$ cat config.mk
export PLATFORM = asap7
export DESIGN_NAME = reg_select_scoreboard
export DESIGN_NICKNAME = d
export VERILOG_FILES = /design/src/rtl/reg_select_scoreboard.sv
export SDC_FILE = /design/constraint.sdc
export NUM_CORES = 1
export LEC_CHECK = 0
export ABC_AREA = 0
export BUFFER_PORTS_ARGS = -buffer_cell BUFx2_ASAP7_75t_R
export CORE_MARGIN = 1
export CORE_UTILIZATION = 50
export CORNER = WC
export DETAILED_ROUTE_END_ITERATION = 12
export PLACE_DENSITY = 0.85
export SLEW_MARGIN = 20
export SYNTH_ARGS = -nofsm -noshare
export SYNTH_HDL_FRONTEND = slang
export SYNTH_SLANG_ARGS = --single-unit
$ cat constraint.sdc
# times in ps, capacitances in fF
create_clock -name clock -period 650 [get_ports clock]
set_input_delay 130 -clock clock [delete_from_list [all_inputs] [get_ports clock]]
set_output_delay 130 -clock clock [all_outputs]
set_load 2 [all_outputs]
$ cat src/rtl/reg_select_scoreboard.sv
// Register-select / enable-encode unit with a write-pending scoreboard.
// Latches Ra/Rb/Rc from the IR, drives one-hot bus enables and raises stall on RAW hazards.
module reg_select_scoreboard #(
   parameter  int NUM_REGS = 16,
   parameter  int IR_W     = 32,
   parameter  int RA_LSB   = 23,
   parameter  int RB_LSB   = 19,
   parameter  int RC_LSB   = 15,
   localparam int ADDR_W   = $clog2(NUM_REGS)
) (
   input  logic                clock,
   input  logic                clear_n,
   input  logic [IR_W-1:0]     ir_in,
   input  logic                ir_load,
   input  logic                gra,
   input  logic                grb,
   input  logic                grc,
   input  logic                rin,
   input  logic                rout,
   input  logic                baout,
   input  logic                issue,
   input  logic                use_rb,
   input  logic                use_rc,
   input  logic                wb_valid,
   input  logic [ADDR_W-1:0]   wb_addr,
   output logic [NUM_REGS-1:0] reg_in,
   output logic [NUM_REGS-1:0] reg_out,
   output logic                ba_zero,
   output logic [ADDR_W-1:0]   sel_addr,
   output logic                stall,
   output logic [NUM_REGS-1:0] pending,
   output logic                sel_err
);

   logic [ADDR_W-1:0]   ra_q, rb_q, rc_q;
   logic [ADDR_W-1:0]   sel_raw;
   logic [NUM_REGS-1:0] sel_oh;
   logic [NUM_REGS-1:0] pending_nxt;
   logic                any_gr, multi_gr, stall_raw;
   logic                unused_ir;

   // Only the three field slices of the IR are consumed.
   assign unused_ir = ^ir_in;

   assign any_gr   = gra | grb | grc;
   assign multi_gr = (gra & grb) | (gra & grc) | (grb & grc);

   always_comb begin
      sel_raw = '0;
      if (gra)      sel_raw = ra_q;
      else if (grb) sel_raw = rb_q;
      else if (grc) sel_raw = rc_q;
   end

   assign sel_oh   = {{(NUM_REGS-1){1'b0}}, 1'b1} << sel_raw;
   assign sel_addr = clear_n ? sel_raw : '0;

   // BAout of R0 means constant zero on the bus, so R0 must not drive it.
   always_comb begin
      reg_in  = '0;
      reg_out = '0;
      ba_zero = 1'b0;
      if (clear_n && any_gr) begin
         if (rin) reg_in = sel_oh;
         if (baout && (sel_raw == '0)) ba_zero = 1'b1;
         else if (rout || baout)       reg_out = sel_oh;
      end
   end

   assign stall_raw = (use_rb & pending[rb_q]) | (use_rc & pending[rc_q]);
   assign stall     = clear_n & stall_raw;

   // Clear first so a same-cycle set to the same register wins.
   always_comb begin
      pending_nxt = pending;
      if (wb_valid)          pending_nxt[wb_addr] = 1'b0;
      if (issue && !stall)   pending_nxt[ra_q]    = 1'b1;
   end

   always_ff @(posedge clock or negedge clear_n) begin
      if (!clear_n) begin
         ra_q    <= '0;
         rb_q    <= '0;
         rc_q    <= '0;
         pending <= '0;
         sel_err <= 1'b0;
      end else begin
         if (ir_load) begin
            ra_q <= ir_in[RA_LSB +: ADDR_W];
            rb_q <= ir_in[RB_LSB +: ADDR_W];
            rc_q <= ir_in[RC_LSB +: ADDR_W];
         end
         if (multi_gr && (rin || rout || baout)) sel_err <= 1'b1;
         pending <= pending_nxt;
      end
   end

endmodule

---- Yosys cells after proc, flatten, opt, wreduce, memory -nomap -nowiden ----
Cells that the tools add are included.
word-level totals
  register bits after elaboration ......... 29
  bits of input ports ..................... 49
  output and inout bits ................... 55
  logic and storage cells ................. 58
cells by class
  $lt $le $gt $ge ......................... 6
  shift-type cells ........................ 1
  muxes and demuxes ....................... 21
  bitwise gates (word level) .............. 14
  reduce and logical (&&, ||, !) cells .... 11
operator list
  operator                count
  $mux W16                7
  $lt A4 B5 Y1 const B    4
  $and A16 B16 Y16        1
  $mux W4                 4
  $not A16 Y16            1
  $or A16 B16 Y16         1
  $shl A1 B4 Y16 const A  1
  $bmux W1 S4             2
  $demux W1 S4            2
  $ge A4 B1 Y1 const B    2
  $and A1 B1 Y1           6
  $logic_and A1 B1 Y1     6
  $mux W1                 6
  $or A1 B1 Y1            5
  $logic_not A4 Y1        1
  $logic_or A1 B1 Y1      3
  $logic_not A1 Y1        1

---- Logic depth before layout (Yosys ltp) ----
Gate-level depths: netlist of run 1.
  word-level depth ........................ 9
  mapped depth ............................ 8
  depth with buffers taken out ............ 6

---- Least setup slack after synthesis of run 1 ----
Ideal clock, no wire load.
  path type ............................... register -> output
  start point ............................. reg rc_q[0]
  end point ............................... out stall
  arrival ................................. 408.2 ps
  required time ........................... 520.0 ps
  slack ................................... 111.8 ps
  cell stages (with the launch flop) ...... 9
  buffers on the path ..................... 2
  path through ............................ DFFASRHQNx1 -> BUFx6f -> AND2x2 -> AO21x1 -> AO222x2 -> OR4x1 -> AND4x2 -> BUFx6f -> NOR2x1
on the way
  word-level cells in the longest chain between the ends .. 5
RTL lines
  item                           line  text
  start, declared                35    logic [ADDR_W-1:0] ra_q, rb_q, rc_q;
  start signal, assigned         91    rc_q <= ir_in[RC_LSB +: ADDR_W];
  $bmux W1 S4                    70    assign stall_raw = (use_rb & pending[rb_q]) | (use_rc & pending[rc_q]);
  $mux W1 (not written as such)  70
  $and A1 B1 Y1                  70
  $or A1 B1 Y1                   70
  $and A1 B1 Y1                  71    assign stall = clear_n & stall_raw;
  end, declared                  30    output logic stall,
Every way passes these cells. The select of a mux whose other input is x is not followed.

---- Worst setup path after layout of run 1 ----
Ends and elaborated chain as after synthesis.

==> results by group, run 1 <==
Status
  – Status: completed

CTS
  – Post-CTS clock slew at the launch and capture registers of the worst setup and hold paths: 42 ps
  – Clock Sinks: 29
  – Count of hold-fix buffers inserted at cts: 0
  – CTS Buf Count: 5
  – Htree depth: 2
  – Root Buffer: BUFx2_ASAP7_75t_R
  – Maximum buffer depth of the clock tree: 2
  – Clock latency of the later-clocked register in the worst-skew pair: 74 ps
  – CTS tree: built

Finish
  – P&R area growth vs syn: 25.5%
  – Post-route cell area: 45.5 um2
  – Register Area: ~11 um2
  – Fill cell instance count of the final layout: 427
  – Fraction of final layout cells with drive strength greater than 1: 0.372
  – Total area of multi-input combinational cells: roughly 22 um2
  – Nets: between 400 and 500
  – Diode insertion count for antenna repair: 0
  – Utilization after layout: 0.641

Die
  – Die Wd: 10.5 um
  – Core box area: 71.0 um2
  – Number of top-level design ports: 104
  – Vert. Die Dim: 10.5 um
  – Die Footprint: 111 um2
  – Initial Utilization: 0.511
  – Number of placement rows: 31

Detailed routing
  – Total via count in the routed design: 3288
  – Drc violations: 0
  – First-pass iteration count of the detailed router: 3
  – Post-DR wirelength/cell: between 1.5 and 2 um
  – Iteration-0 DRC Markers: 85
  – Vias per Instance: 6.60
  – Detailed-route wire length: just under 900 um
  – Remaining antenna violation count: 0

Logic synthesis
  – Flop and latch count out of synthesis: 29
  – Number of distinct library cells after synthesis: 27
  – Post-Syn Area: 36.3 um2
  – Average cell area after synthesis: 0.112 um2
  – Largest cells by area after synthesis: DFFASRHQNx1_ASAP7_75t_R (30%), AND3x1_ASAP7_75t_R (16%), AO21x1_ASAP7_75t_R (14%), AND2x2_ASAP7_75t_R (11%), NOR2x1_ASAP7_75t_R (5.1%)
  – Synthesized netlist cell count: 323
  – Top-area cell type share of the netlist area: 0.303
  – Number of warnings reported in the yosys synthesis log: 1
  – Sequential cell area fraction in the yosys report: 0.303
  – Leading area contributor after synthesis: DFFASRHQNx1_ASAP7_75t_R

Timing
  – Setup repair after global routing missed its margin: no
  – Final period util: 0.972
  – Pin slew with the least headroom to its limit: 153 ps
  – Endpoints failing setup: 0
  – Slew Limit Headroom: 0.522
  – Post-route minimum period: 632 ps
  – Maximum frequency from static timing analysis: approximately 1.6 GHz
  – Clock skew after layout: 7.03 ps
  – Setup TNS Final: 0 ps
  – Final Hold Viols: 0
  – Final max-slew violation count: 0

Critical path
  – Slowest cell delay on critical path: 101 ps
  – Top cell family by delay on the critical path: simple AND/OR/NAND/NOR gates
  – Critical path cell sequence: BUFx3 -> AND2x2 -> AO21x1 -> AO222x2 -> OR4x1 -> AND4x2 -> NOR2x1 -> BUFx2
  – Launching element type of the critical path: flop
  – Number of buffers and inverters on the critical path: 2
  – Number of cell instances on the worst register-to-register path: 7
  – Crit path max fanout: 5
  – Slowest library cell on the worst path: DFFASRHQNx1_ASAP7_75t_R
  – Logic depth of the worst path, buffers included: 8
  – Critical Path End Type: output pin
  – Req. time, crit path: between 500 and 600 ps
  – Worst setup path class: reg2out
  – WP data arrival: between 500 and 600 ps

Min path
  – Hold Path Cell Cnt: 2
  – Worst Hold Class: in2reg

Pwr
  – Total power divided by cell area: about 3900 nW/um2
  – Static leakage: 0.489 uW
  – Worst VDD drop: roughly 1.1 mV

Global route
  – Number of global-route vias before repair: 3100
  – Global-route wire length before repair: 1420 um
  – Pin count of the biggest net entering global routing: 37
  – Overall global routing resource usage: 0.0981
  – Overall overflow remaining after global route: 0

Job
  – Maximum capacitance violations: 0

Placement
  – Post-detail-place hpwl: 707 um
  – Total placed instance area: 44.7 um2
  – PortBufs: between 80 and 90
  – Final GP Congestion: approximately 0.55
-- per-layer routing --
layer	global-route usage	wire length, um	up-vias
M4	0.0224	100	40
M6	0	0	0
M5	0.0344	38	0
M3	0.205	441	252
M1	-	-	1293
M2	0.215	297	1703
M7	0	0	-
-- state kept, by name, indices dropped and copies added (netlist names) --
name	flops
pending	16
ra_q	4
rb_q	4
rc_q	4
sel_err	1
-- report_power, final --
part           internal [uW]  leakage [uW]  switching (uW)  total (uW)
logic                   46.6         0.409            41.5        88.6
registers               49.9        0.0719            13.5        63.4
clock network           11.3       0.00896            12.9        24.2
total                    108         0.489            67.9         176
-- synth_stat cells (all sizes together) --
library cell / count
OAI21: 2
DFFASRHQN: 29
NOR2: 21
AO22: 1
TIEHI: 1
AO222: 1
BUF: 14
INV: 37
OR3: 2
AND2: 44
OR2: 1
AND4: 2
MAJ: 1
OA31: 2
OA21: 2
AO21: 65
OR4: 5
AND3: 65
AOI21: 14
OR5: 1
AO32: 1
NAND2: 12
-- cell usage in the layout, fill, tap and decap left out, drive strengths merged --
master / synthesis / final
AO21: 65 / 65
OR2: 1 / 1
INV: 37 / 37
NOR2: 21 / 21
TIEHI: 1 / 29
OR3: 2 / 2
AO222: 1 / 1
OAI21: 2 / 2
OR5: 1 / 1
OR4: 5 / 5
NAND2: 12 / 12
BUF: 14 / 99
OA21: 2 / 2
AND2: 44 / 44
AND4: 2 / 2
AO22: 1 / 1
DFFASRHQN: 29 / 29
AND3: 65 / 65
AOI21: 14 / 14
OA31: 2 / 2
MAJ: 1 / 1
AO32: 1 / 1
-- cell families (layout without fill, tap and decap cells) --
kind of cell | after synthesis | after routing | share of synthesized area
AOI/OAI and AO/OA | 88 | 88 | 0.241
adders and majority gates | 1 | 1 | 0.00362
buffers and inverters | 51 | 136 | 0.0776
DFF | 29 | 29 | 0.303
other | 1 | 29 | 0.00121
and+or+nand+nor | 153 | 153 | 0.373
-- timing repair --
| action | in CTS | in global routing |
|---|---|---|
| resized for setup | 0 | 1 |
| endpoints found under the setup margin | 1 | 31 |
| hold endpoints to repair | 0 | 0 |
| setup buffers | 2 | 0 |
-- worst register-to-register path: cells and delay by family (launching register included) --
kind	cells	stage delay [ps]
buf+inv	2	120
flops	1	146
compound gates	2	85
simple gates	3	117
-- final timing paths --
kind	startpoint	to	slack [ps]
max reg2reg	rb_q[0]	pending[4]	152
min	ir_in[19]	rb_q[0]	79
min reg2reg	sel_err	sel_err	98
max	rc_q[0]	stall	18
min in group asynchronous	clear_n	pending[1]	98
max in group asynchronous	clear_n	rc_q[1]	509
-- through the flow --
stage               cells  worst slack [ps]  hold WS [ps]  power [uW]
CTS                   498              3.98          78.9         176
global placement      489              75.7          98.6         151
global route          498              4.03          76.7         183
detailed placement    489              70.6          99.2         152
finish                498              18.0          78.9         176
floorplan             351               112           102         130
-- final cells by class --
class | instances | share of cell area
repair buffers | 92 | 0.149
flip-flops and latches | 29 | 0.242
multi-input cells | 242 | 0.492
tie cells | 29 | 0.0279
well taps | 62 | 0.0397
inverters | 37 | 0.0362
clock buffers | 7 | 0.0135
Note: power is estimated with default switching activity, not from simulation.
==> run 2: changes to the inputs <==
PLACE_DENSITY = 0.83   (was 0.85)
==> run 2 against run 1 <==
Net effect:
- final area up 0.32%
- non-clock buffer count up 2
- routed wire length up 1.8%
- global-route usage up 0.066 points
- clock skew up 0.36 ps
- largest cell class unchanged
- critical path type unchanged
- core utilization up 0.21 points
==> results by group, run 2 (synthesis gave the netlist of run 1 again) <==
Status
  – Status: completed

CTS
  – Clock latency of the later-clocked register in the worst-skew pair: 73 ps (about the same)
  – Clock Sinks: 29 (unchanged)
  – Count of hold-fix buffers inserted at cts: 0 (unchanged)
  – Root Buffer: BUFx2_ASAP7_75t_R
  – Post-CTS clock slew at the launch and capture registers of the worst setup and hold paths: 40 ps (-2 ps)
  – CTS tree: built
  – Maximum buffer depth of the clock tree: 2 (unchanged)
  – Number of gates given a new drive strength after cts: 0 (unchanged)
  – CTS Buf Count: 5 (unchanged)
  – Htree depth: 2 (unchanged)

Timing
  – Maximum frequency from static timing analysis: 1.60 GHz (+1.0%)
  – Clock skew after layout: 7.39 ps (+0.358 ps)
  – Slew Limit Headroom: 0.499 (-0.0231)
  – Worst hold slack: 45.9 ps (-33.0 ps)
  – Endpoints failing setup: 0 (unchanged)
  – Pin slew with the least headroom to its limit: 160 ps (+7.38 ps)
  – Setup TNS Final: 0 ps (unchanged)
  – Setup repair after global routing missed its margin: no
  – Final Hold Viols: 0 (unchanged)
  – Post-route minimum period: 625 ps (-6.46 ps)
  – Final max-slew violation count: 0 (unchanged)
  – Final period util: 0.962 (-0.00994)

Critical path
  – Flop2flop setup slack: 172 ps (+21 ps)
  – Worst setup path class: reg2out
  – Critical path cell sequence: INVx1 -> NAND2x1 -> AND3x1 -> AND3x1 -> BUFx2
  – Slowest library cell on the worst path: DFFASRHQNx1_ASAP7_75t_R
  – WP data arrival: 495 ps (-6 ps)
  – Slowest cell delay on critical path: 152 ps (+50 ps)
  – Number of buffers and inverters on the critical path: 2 (unchanged)
  – Critical Path End Type: output pin
  – Crit path from: ra_q[1]
  – Most frequent cell on the critical path: AND3x1_ASAP7_75t_R
  – Req. time, crit path: 520 ps (about the same)
  – Reg-to-reg critical path startpoint: rc_q[0]
  – Crit path max fanout: 10 (+5)
  – Top cell family by delay on the critical path: simple AND/OR/NAND/NOR gates
  – Launching element type of the critical path: flop

Detailed routing
  – Vias per Instance: 6.78 (+2.7%)
  – Remaining antenna violation count: 0 (unchanged)
  – Post-DR wirelength/cell: 1.78 um (+1.2%)
  – Iteration-0 DRC Markers: 38 (-55%)
  – Total via count in the routed design: 3396 (+3.3%)
  – First-pass iteration count of the detailed router: 3 (unchanged)
  – Drc violations: 0 (unchanged)
  – Detailed-route wire length: 893 um (+1.8%)

Global route
  – Pin count of the biggest net entering global routing: 35 (-5.4%)
  – Number of global-route vias before repair: 3086 (-0.45%)
  – Global-route wire length before repair: 1430 um (+0.99%)
  – Overall global routing resource usage: 0.0987 (+0.000660)
  – Overall overflow remaining after global route: 0 (unchanged)

Pwr
  – Static leakage: 0.491 uW (+0.23%)
  – Total power divided by cell area: 3840 nW/um2 (-0.71%)
  – Overall power consumption: 175 uW (-0.39%)
  – Worst VDD drop: 1.10 mV (-0.12%)

Die
  – Initial Utilization: 0.511 (unchanged)
  – Number of placement rows: 31 (unchanged)
  – Die Footprint: 111 um2 (unchanged)
  – Core box area: 71.0 um2 (unchanged)
  – Vert. Die Dim: 10.5 um (unchanged)
  – Die Wd: 10.5 um (unchanged)
  – Number of top-level design ports: 104 (unchanged)

Placement
  – PortBufs: 83 (unchanged)
  – Post-detail-place hpwl: 723 um (+2.3%)
  – Final GP Congestion: 0.539 (-1.4%)
  – Cell total after placement: 489 (unchanged)

Finish
  – Commonest cells after routing, fill and taps aside: BUFx2_ASAP7_75t_R (99), AND3x1_ASAP7_75t_R (65), AO21x1_ASAP7_75t_R (56)
  – Diode insertion count for antenna repair: 0 (unchanged)
  – Leading cell type in the layout, fill and taps excluded: BUFx2_ASAP7_75t_R
  – Register with the most flip-flops: pending
  – Final non-filler cell total: 501 (+0.60%)
  – Nets: 487 (+0.41%)
  – Flip-flop count of the largest register after layout: 16 (unchanged)
  – Fraction of final layout cells with drive strength greater than 1: 0.374 (+0.00202)
  – P&R area growth vs syn: 25.9%
  – Utilization after layout: 0.643 (+0.00206)

Min path
  – Worst Hold Class: in2async

Job
  – Maximum capacitance violations: 0 (unchanged)
-- run 2: cell count changes in the layout (fill, tap and decap cells not counted) --
cell / delta
INVx1_ASAP7_75t_R: +1
BUFx8_ASAP7_75t_R: -1
BUFx2_ASAP7_75t_R: +3
BUFx3_ASAP7_75t_R: +1
BUFx5_ASAP7_75t_R: -1
BUFx6f_ASAP7_75t_R: +1
INVx2_ASAP7_75t_R: -1
-- run 2: repair_timing --
item                                    4_1_cts  5_1_grt
setup buffers                                 1        3
endpoints found under the setup margin        1       31
gates cloned                                  0        0
-- run 2: final cells by class --
cell class | count | area (um2)
well taps | 62 | 1.81
multi-input cells | 242 | 22.4
fillers | 439 | 25.3
repair buffers | 94 | 6.95
clock buffers | 8 | 0.583
inverters | 37 | 1.63
flip-flops and latches | 29 | 11.0
tie cells | 29 | 1.27
-- run 2: per-layer routing --
| metal | wire (um) | part of all wire | global-route usage |
|---|---|---|---|
| M7 | 0 | 0 | 0 |
| M6 | 0 | 0 | 0 |
| M5 | 38 | 0.043 | 0.0306 |
| M4 | 115 | 0.13 | 0.0279 |
| M3 | 433 | 0.48 | 0.205 |
| M2 | 306 | 0.34 | 0.216 |
-- run 2: power breakdown --
group          switching, uW  leakage, uW  internal, uW
sequential              13.1       0.0719          49.9
clock                   13.1      0.00754          9.58
combinational           42.4        0.411          47.0
total                   68.6        0.491           106
-- run 2: final timing paths --
path,end,cells after the start
min in group clock,rb_q[2],2
max in group asynchronous,pending[12],2
setup / recovery,reg_out[4],5
hold / removal,sel_err,1
setup reg to reg,pending[5],8
hold reg to reg,sel_err,2
-- run 2: stage by stage --
step                worst slack [ps]  area [um2]
floorplan                        112        37.5
global placement                75.1        44.7
detailed placement              65.4        44.7
CTS                             4.59        45.4
global route                    6.17        45.7
finish                          24.5        45.7
==> run 3: changes to the inputs <==
CORE_ASPECT_RATIO = 0.9   (was unset)
==> run 3 against run 2 <==
Net effect:
- total power grew 0.59%
- clock power grew 8%
- critical path type unchanged
- sequential share of layout area is essentially flat
- worst hold slack gained 34 ps
- flip-flop and latch count is the same
- routed wire length shrank 1.3%
- critical endpoint is now stall
- core utilization grew 1.2 points
- clock skew shrank 1.7 ps
- global-route usage shrank 0.13 points
- cell count shrank 0.60%
- largest power group unchanged
- fmax grew 0.37%
==> results by group, run 3 (synthesis gave the netlist of run 1 again) <==
Timing
  – Post-route minimum period: 623 ps (-2.32 ps)
  – Worst hold slack: 79.4 ps (+33.5 ps)
  – Setup repair after global routing missed its margin: no
  – Maximum frequency from static timing analysis: 1.60 GHz (+0.37%)
  – Final Hold Viols: 0 (unchanged)
  – Slew Limit Headroom: 0.510 (+0.0109)
  – Final period util: 0.959 (-0.00357)
  – Pin slew with the least headroom to its limit: 157 ps (-3.48 ps)
  – Endpoints failing setup: 0 (unchanged)
  – Setup TNS Final: 0 ps (unchanged)
  – Clock skew after layout: 5.65 ps (-1.74 ps)
  – Final max-slew violation count: 0 (unchanged)

Detailed routing
  – Total via count in the routed design: 3361 (-1.0%)
  – Iteration-0 DRC Markers: 51 (+34%)
  – Post-DR wirelength/cell: 1.77 um (-0.75%)
  – Remaining antenna violation count: 0 (unchanged)
  – Drc violations: 0 (unchanged)
  – First-pass iteration count of the detailed router: 3 (unchanged)
  – Vias per Instance: 6.75 (-0.43%)
  – Detailed-route wire length: 881 um (-1.3%)

Global route
  – GR Util M3: 0.181 (-0.0235)
  – M2 layer usage reported by global route: 0.229 (+0.0126)
  – Overall overflow remaining after global route: 0 (unchanged)
  – Overall global routing resource usage: 0.0974 (-0.00132)
  – Number of global-route vias before repair: 2997 (-2.9%)
  – Pin count of the biggest net entering global routing: 25 (-29%)
  – Busiest metal layer after global routing: M2
  – M4 track demand over resource: 0.0353 (+0.00733)
  – Global-route wire length before repair: 1400 um (-1.8%)

Finish
  – P&R area growth vs syn: 26.0% (about the same)
  – Nets: 489 (+0.41%)
  – Leading cell type in the layout, fill and taps excluded: BUFx2_ASAP7_75t_R
  – Post-route cell area: 45.7 um2 (about the same)
  – Commonest cells after routing, fill and taps aside: BUFx2_ASAP7_75t_R (100), AND3x1_ASAP7_75t_R (65), AO21x1_ASAP7_75t_R (56)
  – Flip-flop count of the largest register after layout: 16 (unchanged)
  – Diode insertion count for antenna repair: 0 (unchanged)
  – Register with the most flip-flops: pending
  – Fraction of final layout cells with drive strength greater than 1: 0.375 (+0.00142)

CTS
  – Count of hold-fix buffers inserted at cts: 0 (unchanged)
  – Htree depth: 2 (unchanged)
  – Post-CTS clock slew at the launch and capture registers of the worst setup and hold paths: 40 ps (about the same)
  – CTS Buf Count: 5 (unchanged)
  – Clock Sinks: 29 (unchanged)
  – Clock latency of the later-clocked register in the worst-skew pair: 74 ps (about the same)
  – Root Buffer: BUFx2_ASAP7_75t_R
  – Maximum buffer depth of the clock tree: 2 (unchanged)
  – CTS tree: built

Critical path
  – Worst setup path class: reg2out
  – WP data arrival: 493 ps (-2 ps)
  – Number of buffers and inverters on the critical path: 2 (unchanged)
  – Critical Path End Type: output pin
  – Slowest library cell on the worst path: DFFASRHQNx1_ASAP7_75t_R
  – Top cell family by delay on the critical path: simple AND/OR/NAND/NOR gates
  – Launching element type of the critical path: flop
  – Critical path cell sequence: BUFx6f -> AND2x2 -> AO21x1 -> AO222x2 -> OR4x1 -> AND4x2 -> NOR2x1 -> BUFx2
  – Slowest cell delay on critical path: 98 ps (-53 ps)
  – Req. time, crit path: 520 ps (about the same)
  – Crit path max fanout: 10 (unchanged)

Die
  – Number of placement rows: 29 (-6.5%)
  – Die Footprint: 111 um2 (about the same)
  – Vert. Die Dim: 10.1 um (-4.2%)
  – Die Wd: 11.0 um (+4.4%)
  – Core box area: 69.8 um2 (-1.7%)
  – Initial Utilization: 0.520 (+0.00876)
  – Number of top-level design ports: 104 (unchanged)

Placement
  – PortBufs: 83 (unchanged)
  – Post-detail-place hpwl: 709 um (-2.0%)
  – Final GP Congestion: 0.543 (+0.59%)
  – Total placed instance area: 44.7 um2 (about the same)

Min path
  – Worst Hold Class: in2reg

Job
  – Maximum capacitance violations: 0 (unchanged)

Pwr
  – Worst VDD drop: 1.16 mV (+6.0%)
  – Overall power consumption: 177 uW (+0.59%)
  – Total power divided by cell area: 3860 nW/um2 (+0.50%)
  – Static leakage: 0.493 uW (+0.57%)

Status
  – Status: completed
## run 3: cell types whose count changed in the layout (fill, tap and decap cells not counted)
cell	previous run	this run
BUFx3_ASAP7_75t_R	2	1
BUFx2_ASAP7_75t_R	99	100
BUFx8_ASAP7_75t_R	0	1
## run 3: worst reg2reg max path, stage by stage (launching register included)
cell	delay, ps
DFFASRHQNx1_ASAP7_75t_R	91
BUFx3_ASAP7_75t_R	43
INVx1_ASAP7_75t_R	53
AO21x1_ASAP7_75t_R	42
AND3x1_ASAP7_75t_R	37
OR4x1_ASAP7_75t_R	25
AND4x2_ASAP7_75t_R	56
BUFx2_ASAP7_75t_R	65
AO21x2_ASAP7_75t_R	48
## run 3: layout make-up
cell class / count / area (um2)
Tie cell: 29 / 1.27
Sequential cell: 29 / 11.0
Tap cell: 58 / 1.69
Timing Repair Buffer: 96 / 7.09
Multi-Input combinational cell: 242 / 22.4
Inverter: 37 / 1.63
Clock buffer: 7 / 0.612
Fill cell: 412 / 24.1
## run 3: stage by stage
stage / cells / util / worst slack, ps
floorplan: 351 / - / 112
global placement: 487 / 0.641 / 73.0
detailed placement: 487 / 0.641 / 66.5
CTS: 495 / 0.652 / 3.21
global route: 498 / 0.655 / 3.28
finish: 498 / 0.655 / 26.8
## run 3: power by group
part	switching (uW)	internal, uW	leakage [uW]
Sequential	12.3	49.9	0.0719
Combinational	42.2	47.1	0.412
Clock	13.3	11.3	0.00896
Total	67.8	108	0.493
## run 3: path summary, 6_finish.rpt
kind                                start           to  slack, ps  cells past startpoint
worst max-delay path              rc_q[0]        stall         27                      8
worst min-delay path            ir_in[24]      ra_q[1]         79                      2
worst max register to register    rb_q[0]   pending[5]        163                      8
worst min register to register    sel_err      sel_err        100                      2
max in group asynchronous         clear_n      sel_err        501                      2
min in group asynchronous         clear_n  pending[14]         96                      2
## run 3: routing by layer
| metal | vias up | wire length, um |
|---|---|---|
| M1 | 1301 | - |
| M2 | 1724 | 313 |
| M7 | - | 0 |
| M4 | 49 | 129 |
| M6 | 0 | 0 |
| M3 | 287 | 395 |
| M5 | 0 | 42 |
## run 3: repair_timing
item                       in CTS  in global routing
setup endpoints to repair       1                 31
pin swaps                       0                  0
gates resized for setup         0                  0
setup buffers                   1                  3
